===== config.mk =====
export PLATFORM = asap7
export DESIGN_NAME = box_motion_sequencer_flat
export DESIGN_NICKNAME = d
export VERILOG_FILES = /design/src/rtl/box_motion_sequencer_pkg.sv /design/src/rtl/box_motion_sequencer_if.sv /design/src/rtl/box_motion_sequencer_axis_step.sv /design/src/rtl/box_motion_sequencer.sv /design/src/flat_wrapper.sv
export SDC_FILE = /design/constraint.sdc
export NUM_CORES = 1
export LEC_CHECK = 0
export ABC_AREA = 1
export ABC_CLOCK_PERIOD_IN_PS = 720
export BUFFER_PORTS_ARGS = -buffer_cell BUFx4_ASAP7_75t_R
export CORE_UTILIZATION = 35
export CORNER = TC
export CTS_BUF_LIST = BUFx16f_ASAP7_75t_R
export CTS_CLUSTER_DIAMETER = 50
export CTS_CLUSTER_SIZE = 30
export DETAILED_ROUTE_END_ITERATION = 6
export PLACE_DENSITY = 0.64
export SETUP_SLACK_MARGIN = 40.0
export SLEW_MARGIN = 5
export SYNTH_ARGS = -nofsm -noshare
export SYNTH_HDL_FRONTEND = slang
export SYNTH_HIERARCHICAL = 1
export SYNTH_MINIMUM_KEEP_SIZE = 0
export SYNTH_SLANG_ARGS = --single-unit

===== constraint.sdc =====
# times in ps, capacitances in fF
create_clock -name clk -period 720 [get_ports clk]
set_clock_uncertainty 20 [all_clocks]
set_input_delay 36 -clock clk [delete_from_list [all_inputs] [get_ports clk]]
set_output_delay 36 -clock clk [all_outputs]
set_load 5 [all_outputs]

===== src/rtl/box_motion_sequencer_pkg.sv =====
// Shared constants, types and helpers for the bouncing-box screensaver.
// Screen and box geometry, velocity width, position widths, the motion
// FSM state type and the colour-advance rule live here.
package screensaver_pkg;

  localparam int SCREEN_WIDTH  = 640;
  localparam int SCREEN_HEIGHT = 480;
  localparam int BOX_WIDTH     = 100;
  localparam int BOX_HEIGHT    = 100;
  localparam int VW            = 4;

  localparam int X_W     = $clog2(SCREEN_WIDTH);
  localparam int Y_W     = $clog2(SCREEN_HEIGHT);
  localparam int POS_W   = (X_W > Y_W) ? X_W : Y_W;
  localparam int COLOR_W = 3;

  // Largest legal left/top edge; reaching it counts as an edge hit.
  localparam int X_LIMIT = SCREEN_WIDTH - BOX_WIDTH;
  localparam int Y_LIMIT = SCREEN_HEIGHT - BOX_HEIGHT;

  localparam logic [COLOR_W-1:0] COLOR_INIT = 3'b111;

  typedef enum logic [1:0] {
    ST_IDLE   = 2'd0,
    ST_CALC_X = 2'd1,
    ST_CALC_Y = 2'd2,
    ST_COMMIT = 2'd3
  } motion_state_t;

  // Colour cycles 1..7 and skips black (0).
  function automatic logic [COLOR_W-1:0] next_color(input logic [COLOR_W-1:0] c);
    return (c == COLOR_INIT) ? COLOR_W'(1) : c + COLOR_W'(1);
  endfunction

endpackage


===== src/rtl/box_motion_sequencer_if.sv =====
// Bus between the video timer / image stage and the motion sequencer.
//   frame  : frame counter from the video timer (any change = new frame)
//   vblank : high outside the visible frame
//   pause  : freezes motion, frames are ignored
//   box_x, box_y, color : committed box position and colour {b,g,r}
//   busy   : sequencer is mid-update
//   bounce : one-cycle pulse at commit when an edge was hit
// master = timing/image side, slave = sequencer.
interface box_motion_sequencer_if;
  import screensaver_pkg::*;

  logic [31:0]        frame;
  logic               vblank;
  logic               pause;
  logic [X_W-1:0]     box_x;
  logic [Y_W-1:0]     box_y;
  logic [COLOR_W-1:0] color;
  logic               busy;
  logic               bounce;

  modport master (
    output frame, vblank, pause,
    input  box_x, box_y, color, busy, bounce
  );

  modport slave (
    input  frame, vblank, pause,
    output box_x, box_y, color, busy, bounce
  );

endinterface


===== src/rtl/box_motion_sequencer_axis_step.sv =====
// One axis of box motion for one frame: add velocity to position, detect an
// edge hit, clamp the position into [0, limit] and reflect the velocity on a
// hit. Purely combinational; the sequencer time-shares a single instance
// between X and Y, which is why the limit arrives as an input.
// Ports:
//   pos      : current position (unsigned)
//   limit    : largest legal position for this axis
//   vel      : signed velocity
//   pos_next : clamped new position
//   vel_next : velocity, negated on a hit
//   hit      : new position fell below 0 or reached/passed limit
module axis_step #(
  parameter int PW = 10,
  parameter int VW = 4
) (
  input  logic [PW-1:0]        pos,
  input  logic [PW-1:0]        limit,
  input  logic signed [VW-1:0] vel,
  output logic [PW-1:0]        pos_next,
  output logic signed [VW-1:0] vel_next,
  output logic                 hit
);

  // Two extra bits: one for the sign, one for overflow past the top of pos.
  logic signed [PW+1:0] sum;
  logic signed [PW+1:0] lim_s;
  logic                 below;
  logic                 above;

  always_comb begin
    sum      = $signed({2'b00, pos}) + $signed({{(PW+2-VW){vel[VW-1]}}, vel});
    lim_s    = $signed({2'b00, limit});
    below    = sum < 0;
    above    = sum >= lim_s;
    hit      = below | above;
    if (below) begin
      pos_next = '0;
    end else if (above) begin
      pos_next = limit;
    end else begin
      pos_next = sum[PW-1:0];
    end
    vel_next = hit ? -vel : vel;
  end

endmodule


===== src/rtl/box_motion_sequencer.sv =====
// Per-frame motion controller for the bouncing box. A change on the frame
// counter raises a pending request; the update runs from IDLE once vblank is
// high and pause is low, stepping X, then Y, through one shared axis_step,
// and finally commits position, velocity and colour in a single edge so the
// image stage never sees a half-updated box.
// Ports:
//   clk : pixel clock
//   rst : synchronous, active-high reset
//   bus : slave side of box_motion_sequencer_if (frame/vblank/pause in,
//         box_x/box_y/color/busy/bounce out)
//
// state     | meaning
// ----------+----------------------------------------------------------
// ST_IDLE   | waiting for pending && vblank && !pause
// ST_CALC_X | X step through the shared adder, result staged
// ST_CALC_Y | Y step through the shared adder, bounce decided
// ST_COMMIT | staged values become visible, colour advances on a hit
module box_motion_sequencer
  import screensaver_pkg::*;
#(
  parameter int INIT_X  = 50,
  parameter int INIT_Y  = 50,
  parameter int INIT_XV = 2,
  parameter int INIT_YV = 1
) (
  input  logic                  clk,
  input  logic                  rst,
  box_motion_sequencer_if.slave bus
);

  motion_state_t        state_q, state_d;
  logic [31:0]          frame_prev_q, frame_prev_d;
  logic                 pending_q, pending_d;
  logic [X_W-1:0]       box_x_q, box_x_d;
  logic [Y_W-1:0]       box_y_q, box_y_d;
  logic signed [VW-1:0] xv_q, xv_d;
  logic signed [VW-1:0] yv_q, yv_d;
  logic [COLOR_W-1:0]   color_q, color_d;
  logic                 busy_q, busy_d;
  logic                 bounce_q, bounce_d;
  logic [X_W-1:0]       stg_x_q, stg_x_d;
  logic signed [VW-1:0] stg_xv_q, stg_xv_d;
  logic                 hx_q, hx_d;
  logic [Y_W-1:0]       stg_y_q, stg_y_d;
  logic signed [VW-1:0] stg_yv_q, stg_yv_d;

  logic                 frame_new;
  logic                 start;

  logic [POS_W-1:0]     step_pos;
  logic [POS_W-1:0]     step_limit;
  logic signed [VW-1:0] step_vel;
  logic [POS_W-1:0]     step_pos_next;
  logic signed [VW-1:0] step_vel_next;
  logic                 step_hit;

  // Operand mux for the shared adder: X in CALC_X, Y otherwise.
  always_comb begin
    if (state_q == ST_CALC_X) begin
      step_pos   = POS_W'(box_x_q);
      step_vel   = xv_q;
      step_limit = POS_W'(X_LIMIT);
    end else begin
      step_pos   = POS_W'(box_y_q);
      step_vel   = yv_q;
      step_limit = POS_W'(Y_LIMIT);
    end
  end

  axis_step #(
    .PW (POS_W),
    .VW (VW)
  ) u_axis_step (
    .pos      (step_pos),
    .limit    (step_limit),
    .vel      (step_vel),
    .pos_next (step_pos_next),
    .vel_next (step_vel_next),
    .hit      (step_hit)
  );

  always_comb begin
    state_d      = state_q;
    frame_prev_d = bus.frame;
    box_x_d      = box_x_q;
    box_y_d      = box_y_q;
    xv_d         = xv_q;
    yv_d         = yv_q;
    color_d      = color_q;
    busy_d       = busy_q;
    bounce_d     = 1'b0;
    stg_x_d      = stg_x_q;
    stg_xv_d     = stg_xv_q;
    hx_d         = hx_q;
    stg_y_d      = stg_y_q;
    stg_yv_d     = stg_yv_q;

    frame_new = bus.frame != frame_prev_q;
    start     = (state_q == ST_IDLE) && pending_q && bus.vblank && !bus.pause;

    // A frame landing on the start cycle is a genuinely new request and
    // stays pending; older ones are absorbed by the update being started.
    if (bus.pause) begin
      pending_d = 1'b0;
    end else if (start) begin
      pending_d = frame_new;
    end else begin
      pending_d = pending_q | frame_new;
    end

    case (state_q)
      ST_IDLE: begin
        if (start) begin
          state_d = ST_CALC_X;
          busy_d  = 1'b1;
        end
      end
      ST_CALC_X: begin
        stg_x_d  = step_pos_next[X_W-1:0];
        stg_xv_d = step_vel_next;
        hx_d     = step_hit;
        state_d  = ST_CALC_Y;
      end
      ST_CALC_Y: begin
        stg_y_d  = step_pos_next[Y_W-1:0];
        stg_yv_d = step_vel_next;
        // Registered here so the pulse lines up with the COMMIT cycle.
        bounce_d = hx_q | step_hit;
        state_d  = ST_COMMIT;
      end
      ST_COMMIT: begin
        box_x_d = stg_x_q;
        box_y_d = stg_y_q;
        xv_d    = stg_xv_q;
        yv_d    = stg_yv_q;
        if (bounce_q) begin
          color_d = next_color(color_q);
        end
        busy_d  = 1'b0;
        state_d = ST_IDLE;
      end
      default: begin
        busy_d  = 1'b0;
        state_d = ST_IDLE;
      end
    endcase
  end

  always_ff @(posedge clk) begin
    if (rst) begin
      state_q      <= ST_IDLE;
      frame_prev_q <= bus.frame;
      pending_q    <= 1'b0;
      box_x_q      <= X_W'(INIT_X);
      box_y_q      <= Y_W'(INIT_Y);
      xv_q         <= VW'(INIT_XV);
      yv_q         <= VW'(INIT_YV);
      color_q      <= COLOR_INIT;
      busy_q       <= 1'b0;
      bounce_q     <= 1'b0;
      stg_x_q      <= '0;
      stg_xv_q     <= '0;
      hx_q         <= 1'b0;
      stg_y_q      <= '0;
      stg_yv_q     <= '0;
    end else begin
      state_q      <= state_d;
      frame_prev_q <= frame_prev_d;
      pending_q    <= pending_d;
      box_x_q      <= box_x_d;
      box_y_q      <= box_y_d;
      xv_q         <= xv_d;
      yv_q         <= yv_d;
      color_q      <= color_d;
      busy_q       <= busy_d;
      bounce_q     <= bounce_d;
      stg_x_q      <= stg_x_d;
      stg_xv_q     <= stg_xv_d;
      hx_q         <= hx_d;
      stg_y_q      <= stg_y_d;
      stg_yv_q     <= stg_yv_d;
    end
  end

  assign bus.box_x  = box_x_q;
  assign bus.box_y  = box_y_q;
  assign bus.color  = color_q;
  assign bus.busy   = busy_q;
  assign bus.bounce = bounce_q;

endmodule


===== src/flat_wrapper.sv =====
// flat-port wrapper written by rule: the top's interface ports become plain ports
module box_motion_sequencer_flat import screensaver_pkg::*;
#(
  parameter int INIT_X  = 50,
  parameter int INIT_Y  = 50,
  parameter int INIT_XV = 2,
  parameter int INIT_YV = 1
)
  (clk, rst, bus_frame, bus_vblank, bus_pause, bus_box_x, bus_box_y, bus_color, bus_busy, bus_bounce);
  box_motion_sequencer_if bus_i ();
  input  logic clk;
  input  logic rst;
  input wire logic [$bits(bus_i.frame)-1:0] bus_frame;
  input wire logic [$bits(bus_i.vblank)-1:0] bus_vblank;
  input wire logic [$bits(bus_i.pause)-1:0] bus_pause;
  output wire logic [$bits(bus_i.box_x)-1:0] bus_box_x;
  output wire logic [$bits(bus_i.box_y)-1:0] bus_box_y;
  output wire logic [$bits(bus_i.color)-1:0] bus_color;
  output wire logic [$bits(bus_i.busy)-1:0] bus_busy;
  output wire logic [$bits(bus_i.bounce)-1:0] bus_bounce;
  assign bus_i.frame = bus_frame;
  assign bus_i.vblank = bus_vblank;
  assign bus_i.pause = bus_pause;
  assign bus_box_x = bus_i.box_x;
  assign bus_box_y = bus_i.box_y;
  assign bus_color = bus_i.color;
  assign bus_busy = bus_i.busy;
  assign bus_bounce = bus_i.bounce;
  box_motion_sequencer #(.INIT_X(INIT_X), .INIT_Y(INIT_Y), .INIT_XV(INIT_XV), .INIT_YV(INIT_YV)) u_core (.clk(clk), .rst(rst), .bus(bus_i));
endmodule

==> impl_metrics.env, run 1 <==
export IMPL_fmax_ghz=1.554
export IMPL_reg2reg_from="u_core/state_q[1]$_SDFFE_PP0P_"
export IMPL_reg2reg_slack_ps=77
export IMPL_wl_m3_um=726
export IMPL_fin_nets=816
export IMPL_ys_top_cells_by_area="DFFHQNx1, OA21x2, XOR2x2"
export IMPL_whs_path_depth=4
export IMPL_coreArea_um2=230.2
export IMPL_post_route_period_util_pct=89.36
export IMPL_clockBufferDepth=2
export IMPL_grt_max_degree=52
export IMPL_arrival_ps=665
export IMPL_synth_cells=643
export IMPL_grt_usage_pct=6.287
export IMPL_via_count=5352
export IMPL_die_y_um=17.28
export IMPL_r2r_end="u_core/stg_yv_q[2]$_SDFFE_PP0P_"
export IMPL_initial_core_util_pct=35.48
export IMPL_maxCapViolCount=0
export IMPL_grt_busiest_layer="M2"
export IMPL_cts_buffers=9
export IMPL_first_pass_iters=3
export IMPL_vias_per_cell=5.973
export IMPL_grtUsagem3_pct=12.43
export IMPL_cts_sinks=95
export IMPL_period_needed_ps=643.4
export IMPL_layout_setup_ws_ps=76.59
export IMPL_grt_pass1_wl_um=2453
export IMPL_cp_required_ps=741
export IMPL_setup_viol=0
export IMPL_syn_area_um2=81.69
export IMPL_start_kind="flop"
export IMPL_grt_ovfl_total=0
export IMPL_hold_class="in2reg"
export IMPL_crit_fanout=17
export IMPL_wirelength_um=1511
export IMPL_finalHoldViolCount=0
export IMPL_die_area_um2=298.5
export IMPL_seq_area_frac_synth_pct=33.91
export IMPL_synth_ff_type="DFFHQNx1"
export IMPL_io_buffers=59
export IMPL_antenna_left=0
export IMPL_status="complete, no violations"
export IMPL_first_global_vias=5144
export IMPL_yosys_cell_count_top_type="DFFHQNx1"
export IMPL_std_cell_rows=56
export IMPL_synth_compound_area_share_pct=27.11
export IMPL_rsz0062_at_grt="no"
export IMPL_powerDensity_mw_per_mm2=3874
export IMPL_synthToLayoutAreaGrowth_pct=20.92
export IMPL_setup_worst_path_start="u_core/state_q[1]$_SDFFE_PP0P_"
export IMPL_reg2reg_depth=22
export IMPL_synthTopCellsByCount="DFFHQNx1, INVx1, OA21x2"
export IMPL_wl_m2_um=668
export IMPL_synthAdderAreaFrac_pct=0.5711
export IMPL_slew_limit_headroom_pct=57.15
export IMPL_synth_top_area_share_pct=33.91
export IMPL_synth_comb_area_leader="compound AO/OA/AOI/OAI gates"
export IMPL_synth_simple_gate_area_share_pct=18.90
export IMPL_htree_levels=3
export IMPL_drive_gt1_share_pct=42.60
export IMPL_synth_xor_area_share_pct=10.62
export IMPL_ys_warn_count=34
export IMPL_cp_end_kind="flop"
export IMPL_post_route_drc_count=0
export IMPL_die_w_um=17.28
export IMPL_clock_latency_ps=49
export IMPL_clkTransAtPathRegs_ps=12
export IMPL_hpwl_um=1045
export IMPL_io_pins=60
export IMPL_place_gp_congestion=0.5682
export IMPL_drtIter0Drc=67
export IMPL_setup_tns_final_ps=0
export IMPL_synthDistinctLibCells=37
export IMPL_ir_worst_vdd_mv=1.770
export IMPL_min_to="u_core/pending_q$_SDFF_PP0_"
export IMPL_ys_seq_elements=95
export IMPL_use_m4_pct=1.771
export IMPL_drv_slew=0
export IMPL_hp_start="bus_pause"
export IMPL_wl_m4_um=85
export IMPL_synth_async_reset_ratio_pct=0
export IMPL_leakage_nw=100.2
export IMPL_diodes=0
export IMPL_gr_usage_m2_pct=14.80
export IMPL_crit_type="reg2reg"
export IMPL_wl_per_cell_um=1.686
export IMPL_worstMarginPinSlew_ps=137.1
export IMPL_cts_root_buf="BUFx16f"
export IMPL_syn_avg_cell_area_um2=0.1270
export IMPL_synth_top_cell_by_area="DFFHQNx1"
export IMPL_place_ws_ps=26.77
export IMPL_cts_tree="done"
==> worst max path at each step <==
stage / endpoint / slack, ps / cells after the start
6_report: u_core/stg_yv_q[2]$_SDFFE_PP0P_ / 77 / 22
5_1_grt: u_core/stg_yv_q[2]$_SDFFE_PP0P_ / 50 / 22
4_1_cts: u_core/stg_y_q[5]$_SDFFE_PP0P_ / 46 / 22
3_5_place_dp: u_core/stg_x_q[8]$_SDFFE_PP0P_ / 27 / 20
3_3_place_gp: u_core/stg_x_q[8]$_SDFFE_PP0P_ / 33 / 20
2_1_floorplan: u_core/stg_x_q[8]$_SDFFE_PP0P_ / 100 / 23
==> logic make-up after synthesis <==
family                     after synthesis
AOI/OAI and AO/OA                      209
xor gates and xnor gates                54
other                                    2
adders and majority gates                3
and+or+nand+nor                        154
buffers and inverters                  126
DFF                                     95
==> state kept, by name, indices dropped and copies added (netlist names), 2 cells and up <==
name                 count
u_core/frame_prev_q     32
u_core/stg_x_q          10
u_core/bus.color         3
u_core/yv_q              4
u_core/xv_q              4
u_core/bus.box_x        10
u_core/stg_xv_q          4
u_core/stg_yv_q          4
u_core/bus.box_y         9
u_core/state_q           2
u_core/stg_y_q           9
==> repair_timing <==
| action | 4_1_cts | 5_1_grt |
|---|---|---|
| setup endpoints to repair | 10 | 25 |
| setup buffers | 2 | 3 |
| resized for setup | 0 | 1 |
| gates cloned | 1 | 0 |
| hold buffers | 64 | 0 |
| hold endpoints to repair | 32 | 0 |
| pin swaps | 1 | 0 |
==> power breakdown <==
group          internal [mW]  switching (mW)  leakage [nW]  total [mW]
combinational         0.0284          0.0235          73.4      0.0520
sequential             0.162         0.00234          21.1       0.164
clock                 0.0991          0.0672          5.69       0.166
total                  0.289          0.0931           100       0.383
==> metal layers <==
layer	part of all wire, %	vias to the layer above
M1	-	2298
M2	44	2850
M3	48	168
M4	5.6	36
M5	2.0	0
M6	0	0
M7	0	-
==> worst max-delay path, stage by stage, from the launching register on <==
cell and delay [ps]:
DFFHQNx1 74, INVx2 27, NOR2x2 26, NOR2x1 15
AO21x1 47, NAND2x1 31, INVx1 17, FAx1 41
INVx1 34, NAND3x2 32, NOR2x2 23, OAI21x1 22
INVx1 14, OAI21x1 14, NAND2x1 16, NAND2x1 18
AOI21x1 17, INVx2 12, OAI21x1 11, BUFx3 39
NAND2x1 25, OAI21x1 18, OA211x2 34
==> layout by cell type, fill, tap and decap left out, drive strengths merged, types with 2 or more instances in the layout <==
cell    count
AND2        7
AND3        6
AO21       38
AOI21      30
BUF       145
DFFHQN     95
INV       103
MAJ         2
NAND2      59
NAND3       9
NOR2       67
NOR3        4
OA21       88
OA211       5
OAI21      44
OR3         2
TIEHI      10
TIELO       9
XNOR2       9
XOR2       45
==> stage by stage <==
| stage | utilization (%) | power (mW) | instance area (um^2) | std cells | hold WS (ps) |
|---|---|---|---|---|---|
| 6_report | 42.90 | 0.3827 | 98.78 | 896 | 6.481 |
| 5_1_grt | 42.90 | 0.3915 | 98.78 | 896 | 7.753 |
| 4_1_cts | 42.76 | 0.3835 | 98.44 | 893 | 4.010 |
| 3_5_place_dp | 38.91 | 0.2138 | 89.59 | 810 | 30.19 |
| 3_3_place_gp | 38.91 | 0.2137 | 89.59 | 810 | 30.17 |
| 2_1_floorplan | - | 0.2054 | 82.44 | 660 | 5.394 |
==> layout make-up <==
type / count / area, um^2
fillers: 1095 / 131.5
multi-input cells: 421 / 46.82
flip-flops and latches: 95 / 27.70
repair buffers: 135 / 11.80
inverters: 98 / 4.447
well taps: 112 / 3.266
clock buffers: 10 / 3.208
tie cells: 19 / 0.8311
clock inverters: 6 / 0.7144
(Power assumes the default switching activity.)
==> run 2: changes to the inputs <==
--- a/config.mk
+++ b/config.mk
@@ -14,7 +14,9 @@
 export CTS_CLUSTER_DIAMETER = 50
 export CTS_CLUSTER_SIZE = 30
 export DETAILED_ROUTE_END_ITERATION = 6
+export HOLD_SLACK_MARGIN = 3.0
 export PLACE_DENSITY = 0.64
+export RECOVER_POWER = 100
 export SETUP_SLACK_MARGIN = 40.0
 export SLEW_MARGIN = 5
 export SYNTH_ARGS = -nofsm -noshare
==> impl_metrics.env, run 2 (synthesis results as in run 1) <==
export IMPL_die_w_um=17.28
export IMPL_period_needed_ps=657.0
export IMPL_crit_type="reg2reg"
export IMPL_htree_levels=3
export IMPL_start_kind="flop"
export IMPL_slew_limit_headroom_pct=24.67
export IMPL_cts_sinks=95
export IMPL_arrival_ps=678
export IMPL_final_cell_mix="DFFHQNx1, INVx1, OA21x2, BUFx2, NOR2x1"
export IMPL_io_pins=60
export IMPL_via_count=5391
export IMPL_final_common_cell="DFFHQNx1"
export IMPL_initial_core_util_pct=35.48
export IMPL_crit_fanout=17
export IMPL_diodes=0
export IMPL_wl_per_cell_um=1.691
export IMPL_maxCapViolCount=0
export IMPL_cts_buffers=9
export IMPL_grt_usage_pct=6.287
export IMPL_ir_worst_vdd_mv=1.771
export IMPL_cp_end_kind="flop"
export IMPL_setup_viol=0
export IMPL_leakage_nw=99.58
export IMPL_crit_family="simple AND/OR/NAND/NOR gates"
export IMPL_wirelength_um=1515
export IMPL_largest_register_ffs=32
export IMPL_cp_required_ps=741
export IMPL_status="complete, no violations"
export IMPL_coreArea_um2=230.2
export IMPL_die_y_um=17.28
export IMPL_crit_buf_inv=4
export IMPL_post_route_drc_count=0
export IMPL_io_buffers=59
export IMPL_place_ws_ps=26.77
export IMPL_drive_gt1_share_pct=41.84
export IMPL_rsz0062_at_grt="no"
export IMPL_vias_per_cell=6.017
export IMPL_first_global_vias=5144
export IMPL_powerDensity_mw_per_mm2=3883
export IMPL_layout_setup_ws_ps=62.97
export IMPL_finalHoldViolCount=0
export IMPL_hold_class="in2reg"
export IMPL_worstMarginPinSlew_ps=241.1
export IMPL_place_area_um2=89.59
export IMPL_clkTransAtPathRegs_ps=12
export IMPL_grt_ovfl_total=0
export IMPL_hpwl_um=1045
export IMPL_post_route_period_util_pct=91.25
export IMPL_antenna_left=0
export IMPL_grt_pass1_wl_um=2453
export IMPL_cts_root_buf="BUFx16f"
export IMPL_place_gp_congestion=0.5682
export IMPL_drv_slew=0
export IMPL_cpPeakStageDelay_ps=67
export IMPL_grt_max_degree=52
export IMPL_drtIter0Drc=74
export IMPL_first_pass_iters=4
export IMPL_finalHoldWorstSlack_ps=6.516
export IMPL_synthToLayoutAreaGrowth_pct=20.58
export IMPL_clock_latency_ps=49
export IMPL_final_area_um2=98.50
export IMPL_crit_chain="INVx1 -> NOR2x1 -> NOR2x1 -> AO21x1 -> NAND2x1 -> INVx1 -> FAx1 -> INVx1 -> NAND3x2 -> NOR2x2 -> NOR2x1 -> NAND2x2 -> AOI21x1 -> NOR2x1 -> OAI21x1 -> NOR2x1 -> OAI21x1 -> BUFx3 -> AND2x2 -> NOR2x2 -> OA21x2"
export IMPL_setup_tns_final_ps=0
export IMPL_fmax_ghz=1.522
export IMPL_cp_common_cell="NOR2x1"
export IMPL_clockBufferDepth=2
export IMPL_fin_nets=816
export IMPL_die_area_um2=298.5
export IMPL_regMostFlops="u_core/frame_prev_q"
export IMPL_std_cell_rows=56
export IMPL_crit_slowest_cell="DFFHQNx1"
export IMPL_cts_tree="done"
run 2: cell types whose count changed in the layout (fill, tap and decap cells not counted):
| cell | delta |
|---|---|
| NOR2x1 | +3 |
| NOR2x2 | -3 |
| INVx3 | -1 |
| INVx1 | +3 |
| INVx2 | -2 |
| BUFx2 | +3 |
| BUFx3 | -3 |
run 2: layout make-up:
| cell class | instances | area, um^2 |
|---|---|---|
| Clock buffer | 10 | 3.208 |
| Clock inverter | 6 | 0.7144 |
| Fill cell | 1102 | 131.7 |
| Inverter | 98 | 4.389 |
| Multi-Input combinational cell | 421 | 46.64 |
| Sequential cell | 95 | 27.70 |
| Tap cell | 112 | 3.266 |
| Tie cell | 19 | 0.8311 |
| Timing Repair Buffer | 135 | 11.75 |
run 2: repair_timing:
item,in CTS,in global routing
setup buffers,2,3
hold buffers,64,0
cloned,1,0
pin swaps,1,0
gates resized for setup,0,1
endpoints found under the setup margin,10,25
hold endpoints to repair,32,0
run 2: stage by stage:
step	total power, mW	instances	utilization, %
global route	0.3913	896	42.78
global placement	0.2137	810	38.91
CTS	0.3835	893	42.76
floorplan	0.2054	660	-
detailed placement	0.2138	810	38.91
finish	0.3825	896	42.78
run 2: report_power, final:
part	switching, mW	total, mW	internal, mW
logic	0.0235	0.0519	0.0283
registers	0.00224	0.164	0.162
clock network	0.0672	0.166	0.0991
run 2: tightest hold or removal path, delay by kind of cell:
| family | cells | cell delay (ps) |
|---|---|---|
| compound gates | 1 | 8 |
| simple gates | 1 | 13 |
| buf+inv | 2 | 29 |
run 2: path summary, 6_finish.rpt:
path	cells after the start	startpoint	to	slack [ps]
setup / recovery	21	u_core/state_q[1]$_SDFFE_PP0P_	u_core/stg_y_q[5]$_SDFFE_PP0P_	63
hold reg to reg	1	u_core/bus.box_x[8]$_SDFFE_PP0P_	u_core/bus.box_x[8]$_SDFFE_PP0P_	34
hold / removal	4	bus_pause	u_core/pending_q$_SDFF_PP0_	7
setup reg to reg	21	u_core/state_q[1]$_SDFFE_PP0P_	u_core/stg_y_q[5]$_SDFFE_PP0P_	63
run 2: routing by layer:
layer / track usage (%) / up-vias / share of wire (%) / wire (um)
M1: - / 2298 / - / -
M2: 14.80 / 2894 / 44 / 671
M3: 12.43 / 163 / 48 / 727
M4: 1.771 / 36 / 5.6 / 85
M5: 1.644 / 0 / 2.0 / 30
M6: 0 / 0 / 0 / 0
M7: 0 / - / 0 / 0
